--- src/rtl/uart_pkg.sv ---
// Shared types for the UART receive path: receiver FSM states, the per-frame
// configuration snapshot and the FIFO entry sizing.
package uart_pkg;

    typedef enum logic [2:0] {
        IDLE,
        START,
        DATA,
        PARITY,
        STOP1,
        STOP2
    } rx_state_t;

    typedef struct packed {
        logic [3:0] len;
        logic       par_en;
        logic       par_odd;
        logic       stop2;
    } rx_cfg_t;

    // Each FIFO entry carries {break, ferr, perr} above the data bits.
    localparam int FLAG_W = 3;

    function automatic int entry_width(input int data_w);
        return data_w + FLAG_W;
    endfunction

endpackage

--- src/rtl/uart_sync_fifo.sv ---
// First-word-fall-through synchronous FIFO with exact occupancy count.
// A push while full is dropped unless a pop happens in the same cycle.
module uart_sync_fifo #(
    parameter int WIDTH = 11,
    parameter int DEPTH = 8
) (
    input  logic                       clk,
    input  logic                       rst_n,
    input  logic                       push,
    input  logic [WIDTH-1:0]           wdata,
    input  logic                       pop,
    output logic [WIDTH-1:0]           rdata,
    output logic                       empty,
    output logic                       full,
    output logic [$clog2(DEPTH):0]     count
);

    localparam int AW = $clog2(DEPTH);
    localparam int CW = AW + 1;

    logic [WIDTH-1:0] mem [DEPTH];
    logic [AW-1:0]    wr_ptr;
    logic [AW-1:0]    rd_ptr;
    logic             do_push;
    logic             do_pop;

    assign empty   = (count == '0);
    assign full    = (count == CW'(DEPTH));
    assign do_pop  = pop && !empty;
    assign do_push = push && (!full || do_pop);
    assign rdata   = empty ? '0 : mem[rd_ptr];

    always_ff @(posedge clk or negedge rst_n) begin
        if (!rst_n) begin
            wr_ptr <= '0;
            rd_ptr <= '0;
            count  <= '0;
        end else begin
            if (do_push) wr_ptr <= wr_ptr + 1'b1;
            if (do_pop)  rd_ptr <= rd_ptr + 1'b1;
            count <= count + CW'(do_push) - CW'(do_pop);
        end
    end

    // NOTE: the storage array has no reset; empty gates rdata, so stale contents are never visible.
    always_ff @(posedge clk) begin
        if (do_push) mem[wr_ptr] <= wdata;
    end

endmodule

--- src/rtl/uart_rx_fifo.sv ---
// UART receiver with 3-sample majority vote, per-frame latched configuration
// and a FWFT receive FIFO holding per-character error and break flags.
module uart_rx_fifo
    import uart_pkg::*;
#(
    parameter int DATA_W     = 8,
    parameter int OVERSAMPLE = 16,
    parameter int FIFO_DEPTH = 8
) (
    input  logic                          clk,
    input  logic                          rst_n,
    input  logic                          baud_os_en,
    input  logic                          rx,
    input  logic [3:0]                    cfg_len,
    input  logic                          cfg_par_en,
    input  logic                          cfg_par_odd,
    input  logic                          cfg_stop2,
    input  logic                          rd_en,
    output logic                          rd_valid,
    output logic [DATA_W-1:0]             rd_data,
    output logic                          rd_perr,
    output logic                          rd_ferr,
    output logic                          rd_break,
    output logic [$clog2(FIFO_DEPTH):0]   fifo_count,
    output logic                          overflow,
    input  logic                          clr_overflow,
    output logic                          rx_busy
);

    localparam int TW      = $clog2(OVERSAMPLE);
    localparam int ENTRY_W = entry_width(DATA_W);

    localparam logic [TW-1:0] T_S0   = TW'(OVERSAMPLE / 2 - 1);
    localparam logic [TW-1:0] T_S1   = TW'(OVERSAMPLE / 2);
    localparam logic [TW-1:0] T_DEC  = TW'(OVERSAMPLE / 2 + 1);
    localparam logic [TW-1:0] T_LAST = TW'(OVERSAMPLE - 1);

    logic              sync1, rx_s;
    rx_state_t         state, next_state;
    rx_cfg_t           cfg_eff, frame;
    logic [TW-1:0]     tick_cnt;
    logic [1:0]        smp;
    logic [3:0]        bit_cnt;
    logic [DATA_W-1:0] shreg;
    logic              par_acc, perr_r, ferr_r, zero_r;
    logic              start_det, decide, bit_val;
    logic              push, brk_final, ferr_final;
    logic [DATA_W-1:0] push_data;
    logic [ENTRY_W-1:0] push_entry, head;
    logic              fifo_empty, fifo_full;

    // NOTE: sequential blocks use non-blocking assignments so both flops sample the old value on the same edge.
    always_ff @(posedge clk or negedge rst_n) begin
        if (!rst_n) begin
            sync1 <= 1'b1;
            rx_s  <= 1'b1;
        end else begin
            sync1 <= rx;
            rx_s  <= sync1;
        end
    end

    always_comb begin
        cfg_eff.len     = (int'(cfg_len) < 5 || int'(cfg_len) > DATA_W) ? 4'(DATA_W) : cfg_len;
        cfg_eff.par_en  = cfg_par_en;
        cfg_eff.par_odd = cfg_par_odd;
        cfg_eff.stop2   = cfg_stop2;
    end

    assign start_det = (state == IDLE) && baud_os_en && !rx_s;
    assign decide    = (state != IDLE) && baud_os_en && (tick_cnt == T_DEC);
    assign bit_val   = (smp[0] & smp[1]) | (smp[0] & rx_s) | (smp[1] & rx_s);

    always_ff @(posedge clk or negedge rst_n) begin
        if (!rst_n) state <= IDLE;
        else        state <= next_state;
    end

    // NOTE: every always_comb output gets a default first so no path leaves it unassigned (no latch).
    always_comb begin
        next_state = state;
        push       = 1'b0;
        unique case (state)
            IDLE:   if (start_det) next_state = START;
            START:  if (decide) next_state = bit_val ? IDLE : DATA;
            DATA:   if (decide && bit_cnt == frame.len - 4'd1)
                        next_state = frame.par_en ? PARITY : STOP1;
            PARITY: if (decide) next_state = STOP1;
            STOP1:  if (decide) begin
                        if (frame.stop2) begin
                            next_state = STOP2;
                        end else begin
                            next_state = IDLE;
                            push       = 1'b1;
                        end
                    end
            STOP2:  if (decide) begin
                        next_state = IDLE;
                        push       = 1'b1;
                    end
            default: next_state = IDLE;
        endcase
    end

    always_ff @(posedge clk or negedge rst_n) begin
        if (!rst_n) begin
            frame    <= '0;
            tick_cnt <= '0;
            smp      <= 2'b11;
            bit_cnt  <= '0;
            shreg    <= '0;
            par_acc  <= 1'b0;
            perr_r   <= 1'b0;
            ferr_r   <= 1'b0;
            zero_r   <= 1'b0;
        end else if (start_det) begin
            frame    <= cfg_eff;
            tick_cnt <= '0;
            bit_cnt  <= '0;
            shreg    <= '0;
            par_acc  <= 1'b0;
            perr_r   <= 1'b0;
            ferr_r   <= 1'b0;
            zero_r   <= 1'b1;
        end else if (state != IDLE && baud_os_en) begin
            tick_cnt <= (tick_cnt == T_LAST) ? '0 : tick_cnt + 1'b1;
            if (tick_cnt == T_S0) smp[0] <= rx_s;
            if (tick_cnt == T_S1) smp[1] <= rx_s;
            if (tick_cnt == T_DEC) begin
                case (state)
                    DATA: begin
                        // Bits enter at the MSB; the push right-aligns them to len.
                        shreg   <= {bit_val, shreg[DATA_W-1:1]};
                        bit_cnt <= bit_cnt + 4'd1;
                        par_acc <= par_acc ^ bit_val;
                        zero_r  <= zero_r & ~bit_val;
                    end
                    PARITY: begin
                        perr_r <= (par_acc ^ bit_val) != frame.par_odd;
                        zero_r <= zero_r & ~bit_val;
                    end
                    STOP1: begin
                        ferr_r <= ~bit_val;
                        zero_r <= zero_r & ~bit_val;
                    end
                    default: ;
                endcase
            end
        end
    end

    // At the final stop decision the current sample still has to be folded in.
    assign brk_final  = (state == STOP1) ? (zero_r & ~bit_val) : zero_r;
    assign ferr_final = ferr_r | ~bit_val | brk_final;
    assign push_data  = shreg >> (DATA_W - int'(frame.len));
    assign push_entry = {brk_final, ferr_final, perr_r, push_data};

    uart_sync_fifo #(
        .WIDTH (ENTRY_W),
        .DEPTH (FIFO_DEPTH)
    ) u_fifo (
        .clk   (clk),
        .rst_n (rst_n),
        .push  (push),
        .wdata (push_entry),
        .pop   (rd_en),
        .rdata (head),
        .empty (fifo_empty),
        .full  (fifo_full),
        .count (fifo_count)
    );

    // When full the FIFO is non-empty, so rd_en alone decides whether the push fits.
    always_ff @(posedge clk or negedge rst_n) begin
        if (!rst_n)                            overflow <= 1'b0;
        else if (push && fifo_full && !rd_en)  overflow <= 1'b1;
        else if (clr_overflow)                 overflow <= 1'b0;
    end

    assign rd_valid = !fifo_empty;
    assign {rd_break, rd_ferr, rd_perr, rd_data} = head;
    assign rx_busy  = (state != IDLE);

endmodule

--- config.mk ---
export PLATFORM = asap7
export DESIGN_NAME = uart_rx_fifo
export DESIGN_NICKNAME = d
export VERILOG_FILES = /design/src/rtl/uart_pkg.sv /design/src/rtl/uart_sync_fifo.sv /design/src/rtl/uart_rx_fifo.sv
export SDC_FILE = /design/constraint.sdc
export NUM_CORES = 1
export LEC_CHECK = 0
export BUFFER_PORTS_ARGS = -buffer_cell BUFx2_ASAP7_75t_R
export CORE_MARGIN = 1.5
export CORE_UTILIZATION = 55
export CORNER = TC
export CTS_BUF_LIST = BUFx16f_ASAP7_75t_R
export CTS_CLUSTER_SIZE = 40
export DETAILED_ROUTE_END_ITERATION = 8
export PLACE_DENSITY = 0.74
export SLEW_MARGIN = 20
export SYNTH_ARGS = -nofsm -noshare
export SYNTH_HDL_FRONTEND = slang
export SYNTH_SLANG_ARGS = --single-unit
--- constraint.sdc ---
# times in ps, capacitances in fF
create_clock -name clk -period 960 [get_ports clk]
set_input_delay 192 -clock clk [delete_from_list [all_inputs] [get_ports clk]]
set_output_delay 192 -clock clk [all_outputs]
set_load 2 [all_outputs]
==> results.json <==
{
  "outcome": "finished, final reports clean",
  "cts_tree": "built",
  "async_reset_ff_share_pct": 33.8,
  "placedCellCount": 917,
  "gp_congestion": 0.558,
  "slew_headroom_pct": 34.8,
  "path_cells": "INVx1 > OA211x2 > OR3x1 > AND3x1 > BUFx2",
  "fillers": 888,
  "wl_um": 1860,
  "slew_viol_final": 0,
  "reg2regPathDepth": 6,
  "cp_top_family": "flip-flops",
  "drc_errors": 0,
  "grt_usage_pct": 8.15,
  "rows": 50,
  "peakVddDrop_mv": 1.89,
  "yosys.area.top_type_share_pct": 24.8,
  "hp-class": "reg -> reg",
  "cts_hold_buf": 0,
  "synth_cell_types": 33,
  "slowest_delay_ps": 125,
  "synth-warning-count": 1,
  "h-tree-depth": 4,
  "firstDrtPassIters": 4,
  "wl_m2_um": 750,
  "grt_max_degree": 91,
  "worstPathArrival_ps": 436,
  "endpoint_kind": "output port",
  "cts.path.max_buffers": 2,
  "cts_root_buf": "BUFx16f",
  "hold_slack_ps": 46.5,
  "hp-start": "sync1$_DFF_PN1_",
  "clk_latency_ps": 60,
  "start_kind": "register",
  "crit_slowest_cell": "DFFASRHQNx1",
  "synthTopCellsByArea": "DFFHQNx1 (25%), DFFASRHQNx1 (16%), NAND2x1 (11%), OA211x2 (7.6%), OA21x2 (6.6%)",
  "fin_crit_sh_pct": 65.4,
  "wl_per_cell_um": 1.96,
  "syn_inst": 792,
  "dp_hpwl_um": 1260,
  "layout_commonest_cell": "NAND2x1",
  "critPathMaxFanout": 24,
  "min_path_cells": 1,
  "worstMarginPinSlew_ps": 209,
  "m4_length_um": 123,
  "dr.max_layer_used": "M5",
  "postRouteAntennaNets": 0,
  "post-cts-setup-buffers": 0,
  "setup_violations": 0,
  "wl_m3_um": 955,
  "portBuffers": 30,
  "fin_skew_ps": 8.51,
  "synth_seq_cells": 133,
  "yosysTopAreaCell": "DFFHQNx1",
  "total_leakage_power_uw": 0.102,
  "drv_cap": 0,
  "synth_flop_cell": "DFFHQNx1",
  "power_density_mw_per_mm2": 5490,
  "hold_end": "rx_s$_DFF_PN1_",
  "fin_tns_setup_ps": 0,
  "vias_per_cell": 7.22,
  "drt_iter0_drc": 169,
  "fp.dieH_um": 16.7,
  "r2r_start": "state[0]$_DFFE_PN0P_",
  "reg2reg_to": "u_fifo.mem[5][3]$_DFFE_PP_",
  "period_minus_slack_ps": 628,
  "vias": 6850,
  "fp.dieW_um": 16.7,
  "areaGrowthSynthToFinish_pct": 8.99,
  "crit_type": "reg -> out",
  "path_buf_inv": 2,
  "mostFrequentLayoutCells": "NAND2x1 (132), INVx1 (100), DFFHQNx1 (88), OA211x2 (67), OA21x2 (67)",
  "synth_area_um2": 103,
  "grt_pass1_vias": 6458,
  "rrSetupSlack_ps": 506,
  "layout.cells.non_filler": 949,
  "start_util_pct": 56.1,
  "cts_resized": 0,
  "rsz0062_at_grt": "false",
  "die_area_um2": 279,
  "worstPathRequired_ps": 768,
  "cts_sinks": 133,
  "ios": 31,
  "path_clk_slew_ps": 12,
  "cts_buffers": 17,
  "syn_area_per_cell_um2": 0.131,
  "antenna_cells": 0,
  "grt_overflow": 0,
  "drive_gt1_share_pct": 32.5,
  "max_freq_ghz": 1.59,
  "hold_violations": 0,
  "core_um2": 184,
  "grt_first_pass_wirelength_um": 3040,
  "ys_seq_area_share_pct": 41.3,
  "fin_nets": 850
}
==> synth_stat cells (all sizes together), types with 17 or more instances <==
master       n
OA21        67
BUF         50
INV         97
OA211       67
AND3        33
DFFHQN      88
NAND2      132
AO21        17
OR3         43
DFFASRHQN   45
AOI21       31
AND2        39
==> cell families (layout without fill, tap and decap cells) <==
| family | after synthesis | count (layout) | synth area share (%) |
|---|---|---|---|
| AOI/OAI and AO/OA | 199 | 199 | 22.0 |
| xor gates and xnor gates | 18 | 18 | 2.79 |
| adders and majority gates | 2 | 2 | 0.324 |
| buffers and inverters | 147 | 160 | 8.23 |
| DFF | 133 | 133 | 41.3 |
| other | 1 | 45 | 0.0423 |
| and+or+nand+nor | 292 | 292 | 25.3 |
==> metal layers <==
metal  vias up  GRT usage (%)
M7           -              0
M6           0              0
M5           0           1.80
M4          43           2.15
M3         313           16.8
M2        3801           18.7
M1        2693              -
==> metrics by stage <==
step	instance area, um^2	power [uW]	worst slack [ps]	utilization [%]
after floorplan	105	392	510	-
after global placement	106	419	416	57.6
after detailed placement	106	422	407	57.6
after CTS	113	621	343	61.1
after global routing	113	637	325	61.1
final	113	619	332	61.1
==> area by class of cell <==
| class | instances | area [um^2] | share of cell area, % |
|---|---|---|---|
| multi-input combinational | 511 | 52.1 | 46.3 |
| sequential | 133 | 42.7 | 37.9 |
| clock buffer | 17 | 5.45 | 4.84 |
| inverter | 97 | 4.24 | 3.76 |
| tap | 100 | 2.92 | 2.59 |
| timing repair buffer | 31 | 2.33 | 2.07 |
| tie | 45 | 1.97 | 1.75 |
| clock inverter | 15 | 0.948 | 0.841 |
==> worst max-delay path by stage <==
stage,start,endpoint,slack (ps),cells past startpoint
global placement,u_fifo.rd_ptr[1]$_DFFE_PN0P_,rd_data[7],416,5
finish,u_fifo.rd_ptr[1]$_DFFE_PN0P_,rd_data[3],332,5
floorplan,baud_os_en,u_fifo.mem[3][10]$_DFFE_PP_,510,9
global route,u_fifo.rd_ptr[1]$_DFFE_PN0P_,rd_perr,325,5
detailed placement,u_fifo.rd_ptr[1]$_DFFE_PN0P_,rd_data[3],407,5
CTS,u_fifo.rd_ptr[1]$_DFFE_PN0P_,rd_data[3],343,5
==> state kept, by name (all words and copies together), names as in the netlist <==
signal         flops
bit_cnt            4
rx_s               1
overflow           1
u_fifo.count       4
u_fifo.mem        88
shreg              8
u_fifo.rd_ptr      3
zero_r             1
par_acc            1
tick_cnt           4
ferr_r             1
state              3
perr_r             1
frame              7
smp                2
u_fifo.wr_ptr      3
sync1              1
==> power by group <==
part	leakage, uW	switching [uW]	internal, uW
clock	0.00959	75.1	125
combinational	0.0664	108	109
sequential	0.0258	28.9	174
No activity file was read; power rests on OpenSTA's default activity.
